===== src/rtl/sdiv_pkg.sv =====
// Shared types and helpers for the sequential signed divider.
package sdiv_pkg;

  typedef enum logic [1:0] {
    IDLE,
    CALC,
    FIX
  } sdiv_state_t;

  // Counter must hold the value N itself, not just N-1.
  function automatic int cnt_width(input int n);
    return $clog2(n + 1);
  endfunction

endpackage


===== src/rtl/sdiv_step.sv =====
// One restoring shift-subtract iteration on unsigned magnitudes.
module sdiv_step #(
  parameter int N = 8
) (
  input  logic [N-1:0] rem,
  input  logic [N-1:0] quo,
  input  logic [N-1:0] divisor,
  output logic [N-1:0] next_rem,
  output logic [N-1:0] next_quo
);

  logic [N:0]   rem_sh;
  logic [N-1:0] diff;
  logic         fits;

  // When the trial fits the true difference is below divisor, so N bits suffice.
  always_comb begin
    rem_sh   = {rem, quo[N-1]};
    fits     = (rem_sh >= {1'b0, divisor});
    diff     = rem_sh[N-1:0] - divisor;
    next_rem = fits ? diff : rem_sh[N-1:0];
    next_quo = {quo[N-2:0], fits};
  end

endmodule


===== src/rtl/sync_sdiv.sv =====
// N-bit sequential signed divider (restoring, N iterations plus a sign-fix cycle).
// Optional SDIV_UNSIGNED_EN adds a sign_en input selecting unsigned operation.
module sync_sdiv
  import sdiv_pkg::*;
#(
  parameter int N = 8
) (
  input  logic         clk,
  input  logic         reset,
  input  logic         start,
`ifdef SDIV_UNSIGNED_EN
  input  logic         sign_en,
`endif
  input  logic [N-1:0] a,
  input  logic [N-1:0] b,
  output logic         busy,
  output logic         done,
  output logic [N-1:0] quotient,
  output logic [N-1:0] remainder,
  output logic         div_by_zero
);

  localparam int CW = cnt_width(N);

  sdiv_state_t   state, next_state;
  logic [N-1:0]  rem, quo, divisor;
  logic [N-1:0]  next_rem, next_quo;
  logic [N-1:0]  abs_a, abs_b;
  logic [CW-1:0] count;
  logic          sign_q, sign_r, zero_flag;
  logic          signed_mode;

`ifdef SDIV_UNSIGNED_EN
  assign signed_mode = sign_en;
`else
  assign signed_mode = 1'b1;
`endif

  // N-bit negation keeps |-2^(N-1)| = 2^(N-1) as an unsigned magnitude.
  assign abs_a = (signed_mode && a[N-1]) ? -a : a;
  assign abs_b = (signed_mode && b[N-1]) ? -b : b;
  assign busy  = (state != IDLE);

  sdiv_step #(.N(N)) u_step (
    .rem     (rem),
    .quo     (quo),
    .divisor (divisor),
    .next_rem(next_rem),
    .next_quo(next_quo)
  );

  always_ff @(posedge clk) begin
    if (reset) state <= IDLE;
    else       state <= next_state;
  end

  always_comb begin
    next_state = state;
    unique case (state)
      IDLE:    if (start) next_state = (b == '0) ? FIX : CALC;
      CALC:    if (count == CW'(1)) next_state = FIX;
      FIX:     next_state = IDLE;
      default: next_state = IDLE;
    endcase
  end

  // Divide by zero preloads quo/rem with the final answer so FIX needs no special case.
  always_ff @(posedge clk) begin
    if (reset) begin
      rem         <= '0;
      quo         <= '0;
      divisor     <= '0;
      count       <= '0;
      sign_q      <= 1'b0;
      sign_r      <= 1'b0;
      zero_flag   <= 1'b0;
      quotient    <= '0;
      remainder   <= '0;
      div_by_zero <= 1'b0;
      done        <= 1'b0;
    end else begin
      done <= 1'b0;
      unique case (state)
        IDLE: begin
          if (start) begin
            count <= CW'(N);
            if (b == '0) begin
              zero_flag <= 1'b1;
              rem       <= a;
              quo       <= '1;
              sign_q    <= 1'b0;
              sign_r    <= 1'b0;
            end else begin
              zero_flag <= 1'b0;
              rem       <= '0;
              quo       <= abs_a;
              divisor   <= abs_b;
              sign_q    <= signed_mode & (a[N-1] ^ b[N-1]);
              sign_r    <= signed_mode & a[N-1];
            end
          end
        end
        CALC: begin
          rem   <= next_rem;
          quo   <= next_quo;
          count <= count - CW'(1);
        end
        FIX: begin
          quotient    <= sign_q ? -quo : quo;
          remainder   <= sign_r ? -rem : rem;
          div_by_zero <= zero_flag;
          done        <= 1'b1;
        end
        default: ;
      endcase
    end
  end

endmodule


===== config.mk =====
export PLATFORM = asap7
export DESIGN_NAME = sync_sdiv
export DESIGN_NICKNAME = d
export VERILOG_FILES = /design/src/rtl/sdiv_pkg.sv /design/src/rtl/sdiv_step.sv /design/src/rtl/sync_sdiv.sv
export SDC_FILE = /design/constraint.sdc
export NUM_CORES = 1
export LEC_CHECK = 0
export BUFFER_PORTS_ARGS = -buffer_cell BUFx2_ASAP7_75t_R
export CORE_UTILIZATION = 60
export CORNER = WC
export CTS_CLUSTER_DIAMETER = 25
export CTS_CLUSTER_SIZE = 8
export DETAILED_ROUTE_END_ITERATION = 6
export PLACE_DENSITY = 0.82
export SLEW_MARGIN = 20
export SYNTH_ARGS = -nofsm -noshare
export SYNTH_HDL_FRONTEND = slang
export SYNTH_SLANG_ARGS = --single-unit

===== constraint.sdc =====
# times in ps, capacitances in fF
create_clock -name clk -period 570 [get_ports clk]
set_input_delay 57 -clock clk [delete_from_list [all_inputs] [get_ports clk]]
set_output_delay 57 -clock clk [all_outputs]
set_load 1 [all_outputs]

* Yosys cells after proc, flatten, opt, wreduce, memory -nomap -nowiden
Index checks and enable logic that the tools add are counted.
** Word-level totals
- Bits in registers :: 51
- RAM bits :: 0
- Bits in latches :: 0
- ROM bits :: 0
- Memories :: 0
- Logic and storage cells :: 55
** Operators by class
- Div/mod/pow operators :: 0
- Muxes and demuxes :: 21
- Reduce and logical (&&, ||, !) cells :: 8
- Shifts and indexed selects :: 0
- Multipliers :: 0
- Magnitude comparators :: 1
- Equal/unequal tests :: 5
- Bitwise operators :: 2
- Add/subtract/negate cells :: 6
** Operators with widths (number)
- $mux 8 :: 9
- $neg 8->8 :: 4
- $pmux 8 s2 :: 2
- $ge 9x8->1 :: 1
- $logic_not 8->1 :: 1
- $pmux 4 s2 :: 1
- $sub 8x8->8 :: 1
- $mux 2 :: 3
- $reduce_and 2->1 :: 3
- $eq 4x1->1 const B :: 1
- $mux 1 :: 4
- $mux 4 :: 1
- $ne 2x2->1 const B :: 2
- $pmux 2 s2 :: 1
- $reduce_bool 2->1 :: 2
- $sub 4x1->4 const B :: 1
- $reduce_and 3->1 :: 1
- $eq 2x1->1 const B :: 1
- $eq 2x2->1 const B :: 1
- $logic_not 2->1 :: 1
- $not 1->1 :: 1
- $xor 1x1->1 :: 1

* Logic depth before layout (Yosys ltp)
Gate-level depths: netlist of run 1.
- Depth in word-level cells :: 5
- Mapped depth :: 9
- Gate-level depth less buffers :: 9

* By module
Synthesis of run 1 repeated with hierarchy kept, for this count alone.
** Unflattened totals
- Cells, all modules :: 469
- Area total of the unflattened synthesis :: 55.812 sq um
** By module, submodules not included
- sync_sdiv :: area each 45.446 sq um, times used 1, cells an instance 374, sequential area each 14.872 sq um
- sdiv_step :: area each 10.366 sq um, times used 1, cells an instance 95, sequential area each 0.000 sq um

* Worst setup path after synthesis of run 1
OpenSTA, ideal clock, no wires.
- Path kind :: reg-to-reg
- From :: register rem[0]
- To :: register rem[5]
- Setup slack :: 93.4 ps
- Arrival time :: 447.8 ps
- Clock period less this slack :: 476.6 ps
- Path buffers :: 0
- Setup time :: 28.8 ps
- Cell stages (with the launch flop) :: 8
- Path through :: DFFHQNx1 INVx1 OA211x2 OA31x2 AO221x2 NOR2x1 AND3x1 OA31x2
** Between the ends
- Cells in the longest elaborated chain, start to end :: 3
- Elaborated cells between the ends (all ways) :: 4
** RTL lines
- from (decl) :: RTL line sync_sdiv.sv:26 : logic [N-1:0] rem, quo, divisor;
- from (signal assigned) :: RTL line sync_sdiv.sv:104 : rem <= next_rem;
- $sub 8x8->8 or $ge 9x8->1 (tied branches) :: RTL line sdiv_step.sv:20, sdiv_step.sv:19
- $mux 8 * :: RTL line sdiv_step.sv:21 : next_rem = fits ? diff : rem_sh[N-1:0];
- $pmux 8 s2 * :: RTL line sync_sdiv.sv:83 : unique case (state)
Mark *: on every way between the ends. The rest lies on a longest branch, timed or not.
A chain may end at the register's enable or synchronous reset.

* Worst setup path in the final report of run 1
- From :: register rem[3]
- To :: register rem[2]
** Between the ends
- Cells in the longest elaborated chain, start to end :: 3
** RTL lines
- $ge 9x8->1 :: RTL line sdiv_step.sv:19 : fits = (rem_sh >= {1'b0, divisor});
- $mux 8 :: RTL line sdiv_step.sv:21
- $pmux 8 s2 :: RTL line sync_sdiv.sv:83
Every way passes these cells.

==> results of run 1 <==
==> stage by stage <==
stage / hold WS [ps] / worst slack (ps)
2_1_floorplan: 93.6 / 93.4
3_3_place_gp: 114 / 84.3
3_5_place_dp: 114 / 80.1
4_1_cts: 14.3 / 65.5
5_1_grt: 11.8 / 52.5
6_report: 13.4 / 57.9
==> worst max path at each step <==
stage	to	slack, ps	cells after the start
global placement	rem[7]$_SDFFE_PP0P_	84	7
floorplan	rem[5]$_SDFFE_PP0P_	93	7
global route	rem[2]$_SDFFE_PP0P_	52	7
finish	rem[2]$_SDFFE_PP0P_	58	7
CTS	rem[2]$_SDFFE_PP0P_	66	7
detailed placement	rem[7]$_SDFFE_PP0P_	80	7
==> placed cells by master (no fill, tap or decap), types with 2 or more instances in the layout <==
master                Yosys  layout
AND2x2_ASAP7_75t_R       19      19
AND3x1_ASAP7_75t_R       13      13
AND4x1_ASAP7_75t_R        6       6
AO21x1_ASAP7_75t_R       38      38
AO221x1_ASAP7_75t_R       7       7
AOI211x1_ASAP7_75t_R      2       2
AOI21x1_ASAP7_75t_R       3       3
BUFx2_ASAP7_75t_R        43      46
DFFHQNx1_ASAP7_75t_R     51      51
INVx1_ASAP7_75t_R        40      40
MAJx2_ASAP7_75t_R         3       3
NAND2x1_ASAP7_75t_R      17      17
NOR2x1_ASAP7_75t_R        9       9
NOR2x2_ASAP7_75t_R        2       2
OA211x2_ASAP7_75t_R      32      32
OA21x2_ASAP7_75t_R       36      36
OA31x2_ASAP7_75t_R        5       5
OAI21x1_ASAP7_75t_R       7       7
OAI22x1_ASAP7_75t_R       2       2
OR2x2_ASAP7_75t_R         2       2
OR3x1_ASAP7_75t_R        16      16
OR4x1_ASAP7_75t_R         2       2
XNOR2x2_ASAP7_75t_R      25      25
XOR2x2_ASAP7_75t_R        9       9
==> layer usage <==
| layer | global-route usage, % | wire (um) | part of all wire (%) | up-vias |
|---|---|---|---|---|
| M2 | 18.9 | 331 | 38 | 1850 |
| M7 | 0 | 0 | 0 | - |
| M1 | - | - | - | 1375 |
| M5 | 1.56 | 16 | 1.8 | 0 |
| M4 | 2.51 | 86 | 9.9 | 23 |
| M3 | 18.3 | 430 | 50 | 181 |
| M6 | 0 | 0 | 0 | 0 |
==> flip-flops by register name, indices dropped and copies added (netlist names), 2 cells and up <==
register   count
count          4
divisor        8
quo            8
quotient       8
rem            8
remainder      8
state          2
==> logic make-up (layout without fill, tap and decap cells) <==
family	Yosys count	after routing	share of synthesized area, %
xor gates and xnor gates	34	34	10.9
and+or+nand+nor	89	89	16.4
DFF	51	51	29.7
adders and majority gates	4	4	1.20
AOI/OAI and AO/OA	137	137	31.1
buffers and inverters	87	91	10.6
==> power by group through the flow <==
stage / clock network (uW) / registers [uW] / logic, uW
after global placement: 0 / 108 / 98.5
final: 52.2 / 104 / 100
after global routing: 54.3 / 105 / 104
after floorplan: 0 / 105 / 93.0
after detailed placement: 0 / 108 / 99.5
after CTS: 52.3 / 104 / 99.7
==> worst max-delay path, delay by kind of cell, from the launching register on <==
kind	cells	cell delay, ps
AOI/OAI and AO/OA	3	157
xor gates and xnor gates	1	72
DFF	1	128
and+or+nand+nor	3	134
==> area by class of cell <==
cell class	count	area, um2	share of cell area [%]
clock buffers	7	0.919	1.75
flip-flops and latches	51	14.9	28.3
inverters	41	1.81	3.44
multi-input cells	264	29.8	56.7
well taps	66	1.92	3.66
repair buffers	42	3.13	5.96
clock inverters	1	0.102	0.194
==> implementation parameters, run 1 <==
Parameter                              Value

Timing
  Share of the clock period used by the worst path after layout ... 89.8%
  Worst Tran Pin Value ... about 200 ps
  Final-report hold violation count ... 0
  Time the worst path needs with I/O delays and setup ... 512 ps
  Slew Viols, Final ... 0
  Clock Skews ... slightly below 10 ps
  Slew Limit Headroom ... 36.7%
  Setup-failing EPs final ... 0
  Unrepaired setup endpoints after global routing ... no
  Accumulated negative setup slack ... 0 ps
  Fmax ... approximately 2 GHz

Worst hold path
  Worst hold path stage count ... 2
  Capture endpoint of the worst hold path ... divisor[0]$_SDFFE_PP0P_
  Worst hold path startpoint ... b[0]
  Kind of path behind the tightest hold check ... input pin to flip-flop

Power and ir drop
  Peak VDD IR ... 1.56 mV
  Proportion of total power due to net switching ... 31.5%
  Combinational share of power ... 39.1%
  Static Leakage ... 0.629 uW
  Share of total power in sequential cells ... 40.6%
  Pwr Density ... roughly 5000 nW/um2
  Internal power contribution ... 175 uW
  Sw power ... around 81 uW
  Post-layout total power ... 257 uW
  Relative contribution of the clock network to total power ... 20.3%

Cells and area
  Final instance area ... 52.6 um2
  FILL cells ... 454
  Proportion of layout cells with a drive suffix above 1 ... 46.6%
  Non-filler cells, final ... 472
  Final core utilization ... between 60% and 70%
  Nets@finish ... 425
  Layout Area Growth over Synthesis ... 5.13%
  Count of antenna diodes in the layout ... 0

Job
  Number of maximum-capacitance violations ... 0

Yosys
  Dominant synthesized flop cell ... DFFHQNx1_ASAP7_75t_R
  Syn nets ... 422
  Share of synthesized area occupied by flip-flops and latches ... 29.7%
  Most common cell in the netlist ... DFFHQNx1_ASAP7_75t_R
  Number of synthesized register bits ... 51
  Area share of the largest cell type after synthesis ... around 30%
  Post-synthesis cell type count ... 36
  Cell taking the most area after synthesis ... DFFHQNx1_ASAP7_75t_R
  Post-synth top cells ... 51 x DFFHQNx1_ASAP7_75t_R, 43 x BUFx2_ASAP7_75t_R, 40 x INVx1_ASAP7_75t_R, 38 x AO21x1_ASAP7_75t_R, 36 x OA21x2_ASAP7_75t_R
  Post-synth ARST share ... 0%
  Leading cell types by total area after synthesis ... DFFHQNx1_ASAP7_75t_R 30%, XNOR2x2_ASAP7_75t_R 8.0%, OA211x2_ASAP7_75t_R 7.5%
  Gate Count Post-Synth ... 402
  Average cell area after synthesis ... 0.124 um2
  Count of yosys warnings during synthesis ... 1
  Synth Cell Area ... 50.0 um2

Critical path
  Flop2flop setup slack ... around 58 ps
  Kind of capture point of the worst setup path ... flip-flop
  Cell with the biggest individual delay on the critical path ... DFFHQNx1_ASAP7_75t_R
  Kind of critical path ... flip-flop to flip-flop
  Endpoint arrival time on the critical path ... 579 ps
  Most frequent cell on the critical path ... OA31x2_ASAP7_75t_R
  Launching instance or port of the critical path ... rem[3]$_SDFFE_PP0P_
  CP max FO ... 7
  R2R Path Start ... rem[3]$_SDFFE_PP0P_
  Worst setup SP type ... flip-flop
  CP peak stage delay ... between 100 and 150 ps
  Cell breakdown of the critical path ... XNOR2x2 > AND2x2 > OA31x2 > AO221x2 > NOR2x1 > AND3x1 > OA31x2
  Worst Reg2Reg Path Length in Cells ... 7
  Critical R2R Capture ... rem[2]$_SDFFE_PP0P_
  Worst endpoint required time ... about 640 ps

Clock tree
  Count of hold buffers inserted by post-cts repair ... 0
  Post-CTS setup-driven buffer insertion count ... 0
  CTS max path bufs ... 2
  Clock Sinks ... between 50 and 60
  Count of instances resized after the clock tree is built ... 0
  Clock buffers created by TritonCTS ... 5
  Worst-Skew Late Latency ... 88 ps
  Clock tree from TritonCTS ... done
  H-tree lvl count ... 2
  Root buf cell ... BUFx2_ASAP7_75t_R
  Clock edge transition at the registers on the reported setup and hold paths ... 75 ps

Global route
  Combined global-route utilization of all metal layers ... 8.58%
  Pin count of the biggest net entering global routing ... 28
  Wire length of the first global-routing pass ... 1400 um
  Total overflow reported by the global router ... 0
  Vias in the first global route ... 3145

Routing
  Drc violations ... 0
  Total wirelength of the detailed-routed design ... 865 um
  Number of violations reported at the end of detailed-routing iteration 0 ... 80
  Vias post-DR ... 3429
  Number of search-and-repair iterations in the first detailed-routing pass ... 4
  Routed length per placed instance ... around 1.8 um
  Vias per cell ... about 7.3
  Final ANT Viol Nets ... 0

Placement
  Final RePlAce weighted congestion ... 0.552
  Placed instance count ... 464
  Dpl hpwl ... 679 um
  Count of buffers inserted at the top-level ports ... 37
  Placed cell areas ... 51.5 um2

Floorplan
  Die height ... 11.1 um
  Core Region ... 80.8 um2
  Chip Width ... 11.1 um
  Count of boundary I/O pins ... 38
  Effective utilization at floorplan ... 61.9%
  Die Footprint ... 124 um2
  Number of rows created at floorplan ... 33

Outcome
  Result of the run ... finished, final reports clean
No activity file was read; power rests on OpenSTA's default activity.
==> run 2: changes to the inputs <==
SYNTH_HIERARCHICAL = 1   (was not set)
SYNTH_MINIMUM_KEEP_SIZE = 0   (was not set)
==> run 2 against run 1 <==
Global-route usage rose by 0.59 points; clock skew rose by 1.9 ps; sequential cell count did not move; via count rose by 17%; total power rose by 5.3%; final cell count rose by 12%; area after synthesis rose by 12%; critical endpoint is now quo[0]$_SDFFE_PP0P_; largest power group is now combinational logic.
==> implementation parameters, run 2 <==
Parameter                              Value

Floorplan
  Count of boundary I/O pins ... 38
  Die height ... about 12 um
  Number of rows created at floorplan ... 35
  Effective utilization at floorplan ... approximately three fifths
  Chip Width ... around 12 um
  Core Region ... 90.8 um2
  Die Footprint ... 136 um2

Yosys
  Area share of the largest cell type after synthesis ... a little over a quarter
  Cell taking the most area after synthesis ... DFFHQNx1_ASAP7_75t_R
  Number of synthesized register bits ... 51
  Post-synth top cells ... 69 x INVx1_ASAP7_75t_R, 52 x BUFx2_ASAP7_75t_R, 51 x DFFHQNx1_ASAP7_75t_R, 31 x OA211x2_ASAP7_75t_R
  Gate Count Post-Synth ... 469
  Dominant synthesized flop cell ... DFFHQNx1_ASAP7_75t_R
  Average cell area after synthesis ... about 0.12 um2
  Syn nets ... 489
  Share of synthesized area occupied by flip-flops and latches ... 26.6%
  Post-synthesis cell type count ... 42
  Synth Cell Area ... around 56 um2
  Most common cell in the netlist ... INVx1_ASAP7_75t_R
  Post-synth ARST share ... 0%
  Leading cell types by total area after synthesis ... DFFHQNx1_ASAP7_75t_R 27%, XNOR2x2_ASAP7_75t_R 6.9%, BUFx2_ASAP7_75t_R 6.8%
  Count of yosys warnings during synthesis ... 33

Clock tree
  Clock edge transition at the registers on the reported setup and hold paths ... around 79 ps
  Count of instances resized after the clock tree is built ... 0
  Clock tree from TritonCTS ... done
  Count of hold buffers inserted by post-cts repair ... 0
  CTS max path bufs ... 2
  Worst-Skew Late Latency ... 92 ps
  Root buf cell ... BUFx2_ASAP7_75t_R
  H-tree lvl count ... 2
  Clock buffers created by TritonCTS ... 5
  Post-CTS setup-driven buffer insertion count ... 0
  Clock Sinks ... 51

Worst hold path
  Capture endpoint of the worst hold path ... count[1]$_SDFFE_PP0P_
  Worst hold path stage count ... 2
  Worst hold path startpoint ... reset
  Kind of path behind the tightest hold check ... input pin to flip-flop

Power and ir drop
  Peak VDD IR ... 1.81 mV
  Pwr Density ... 4760 nW/um2
  Static Leakage ... between 0.6 and 0.7 uW

Outcome
  Result of the run ... finished, final reports clean

Routing
  Final ANT Viol Nets ... 0
  Number of violations reported at the end of detailed-routing iteration 0 ... 92
  Number of search-and-repair iterations in the first detailed-routing pass ... 4
  Vias post-DR ... 4000
  Drc violations ... 0
  Total wirelength of the detailed-routed design ... 1000 um
  Routed length per placed instance ... 1.90 um
  Vias per cell ... between 7 and 8

Critical path
  Cell with the biggest individual delay on the critical path ... DFFHQNx1_ASAP7_75t_R
  R2R Path Start ... rem[2]$_SDFFE_PP0P_
  Worst Reg2Reg Path Length in Cells ... 9
  Endpoint arrival time on the critical path ... about 630 ps
  Cell breakdown of the critical path ... INVx2 > XNOR2x1 > OA211x2 > OA31x2 > OA21x2 > OR2x2 > AND3x1 > OR4x1 > OA211x2
  Flop2flop setup slack ... 33 ps
  CP peak stage delay ... 111 ps
  Most frequent cell on the critical path ... OA211x2_ASAP7_75t_R
  CP max FO ... 8
  Kind of capture point of the worst setup path ... flip-flop
  Kind of critical path ... flip-flop to flip-flop
  Worst endpoint required time ... 661 ps
  Worst setup SP type ... flip-flop
  Critical R2R Capture ... quo[0]$_SDFFE_PP0P_

Cells and area
  Count of antenna diodes in the layout ... 0
  Commonest non-fill, non-tap cell in the layout ... INVx1_ASAP7_75t_R
  Nets@finish ... 476
  Proportion of layout cells with a drive suffix above 1 ... 38.3%
  Layout Area Growth over Synthesis ... 1.93%
  Commonest non-fill, non-tap cells in the layout ... 67 x INVx1_ASAP7_75t_R, 52 x BUFx2_ASAP7_75t_R, 51 x DFFHQNx1_ASAP7_75t_R

Placement
  Count of buffers inserted at the top-level ports ... 37
  Place WS ... 41.4 ps
  Final RePlAce weighted congestion ... 0.559
  Dpl hpwl ... 767 um

Global route
  Pin count of the biggest net entering global routing ... 51
  Combined global-route utilization of all metal layers ... a little over 9%
  Total overflow reported by the global router ... 0
  Vias in the first global route ... 3525
  Wire length of the first global-routing pass ... roughly 1700 um

Timing
  Setup slack of the critical path after layout ... 33.4 ps
  Share of the clock period used by the worst path after layout ... 94.1%
  Slew Viols, Final ... 0
  Time the worst path needs with I/O delays and setup ... 537 ps
  Unrepaired setup endpoints after global routing ... no
  Fmax ... 1.86 GHz
  Worst Tran Pin Value ... 229 ps
  Accumulated negative setup slack ... 0 ps
  Setup-failing EPs final ... 0
  Final-report hold violation count ... 0
  Clock Skews ... 11.8 ps
  Slew Limit Headroom ... roughly 28%

Job
  Number of maximum-capacitance violations ... 0
==> run 2: cell count changes in the layout (fill, tap and decap cells not counted), moves of 4 or more <==
cell	delta
AND2x2_ASAP7_75t_R	-5
AND5x1_ASAP7_75t_R	+7
AO21x1_ASAP7_75t_R	-17
AO221x1_ASAP7_75t_R	+5
BUFx2_ASAP7_75t_R	+6
INVx1_ASAP7_75t_R	+27
INVx2_ASAP7_75t_R	+5
NAND3x1_ASAP7_75t_R	+4
OA21x2_ASAP7_75t_R	-12
OAI21x1_ASAP7_75t_R	+7
OR3x1_ASAP7_75t_R	+5
OR4x1_ASAP7_75t_R	+10
XOR2x2_ASAP7_75t_R	-7
==> run 2: final cells by class <==
type	instances	area (um2)
clock buffer	8	1.44
fill	472	33.9
inverter	73	3.28
multi-input combinational	278	31.8
sequential	51	14.9
tap	70	2.04
timing repair buffer	47	3.43
==> run 2: cell families after synthesis <==
logic type	Yosys count	share of synthesized area (%)
AOI/OAI and AO/OA	129	27.5
xor gates and xnor gates	28	8.10
adders and majority gates	5	1.31
buffers and inverters	140	16.3
DFF	51	26.6
and+or+nand+nor	116	20.2
==> run 2: worst max path at each step <==
stage / from / end / slack, ps / depth (start not counted)
global placement: rem[0]$_SDFFE_PP0P_ / rem[4]$_SDFFE_PP0P_ / 44 / 10
floorplan: rem[3]$_SDFFE_PP0P_ / quo[0]$_SDFFE_PP0P_ / -22 / 13
finish: rem[2]$_SDFFE_PP0P_ / quo[0]$_SDFFE_PP0P_ / 33 / 9
global route: rem[0]$_SDFFE_PP0P_ / rem[4]$_SDFFE_PP0P_ / 17 / 10
detailed placement: rem[0]$_SDFFE_PP0P_ / rem[4]$_SDFFE_PP0P_ / 41 / 10
CTS: rem[0]$_SDFFE_PP0P_ / rem[4]$_SDFFE_PP0P_ / 35 / 10
==> run 2: critical path: cells and delay by family, from the launching register on <==
family,cells,cell delay (ps)
buffers and inverters,1,25
AO/OA/AOI/OAI,4,226
flip-flops,1,111
AND/OR/NAND/NOR,3,139
XOR/XNOR,1,32
==> run 2: per-stage QoR <==
| stage | area (um2) | cells | hold WS, ps | power (uW) | utilization [%] |
|---|---|---|---|---|---|
| after floorplan | 55.9 | 469 | 91.1 | 206 | - |
| after global placement | 55.4 | 519 | 98.8 | 203 | 61.0 |
| after detailed placement | 55.4 | 519 | 98.7 | 204 | 61.0 |
| after CTS | 56.9 | 527 | 10.9 | 270 | 62.6 |
| after global routing | 56.9 | 527 | 8.34 | 278 | 62.6 |
| final | 56.9 | 527 | 10.8 | 271 | 62.6 |
==> run 2: report_power, final <==
group / switching (uW) / total [uW] / internal [uW]
sequential: 6.49 / 100 / 93.7
combinational: 48.5 / 101 / 52.4
clock: 28.3 / 68.8 / 40.5
total: 83.3 / 271 / 187
==> run 2: layer usage <==
layer	GRT usage, %	vias to the layer above	wire length (um)
M7	0	-	0
M2	21.6	2136	374
M4	2.72	39	120
M1	-	1558	-
M3	18.2	267	482
M6	0	0	0
M5	2.08	0	24
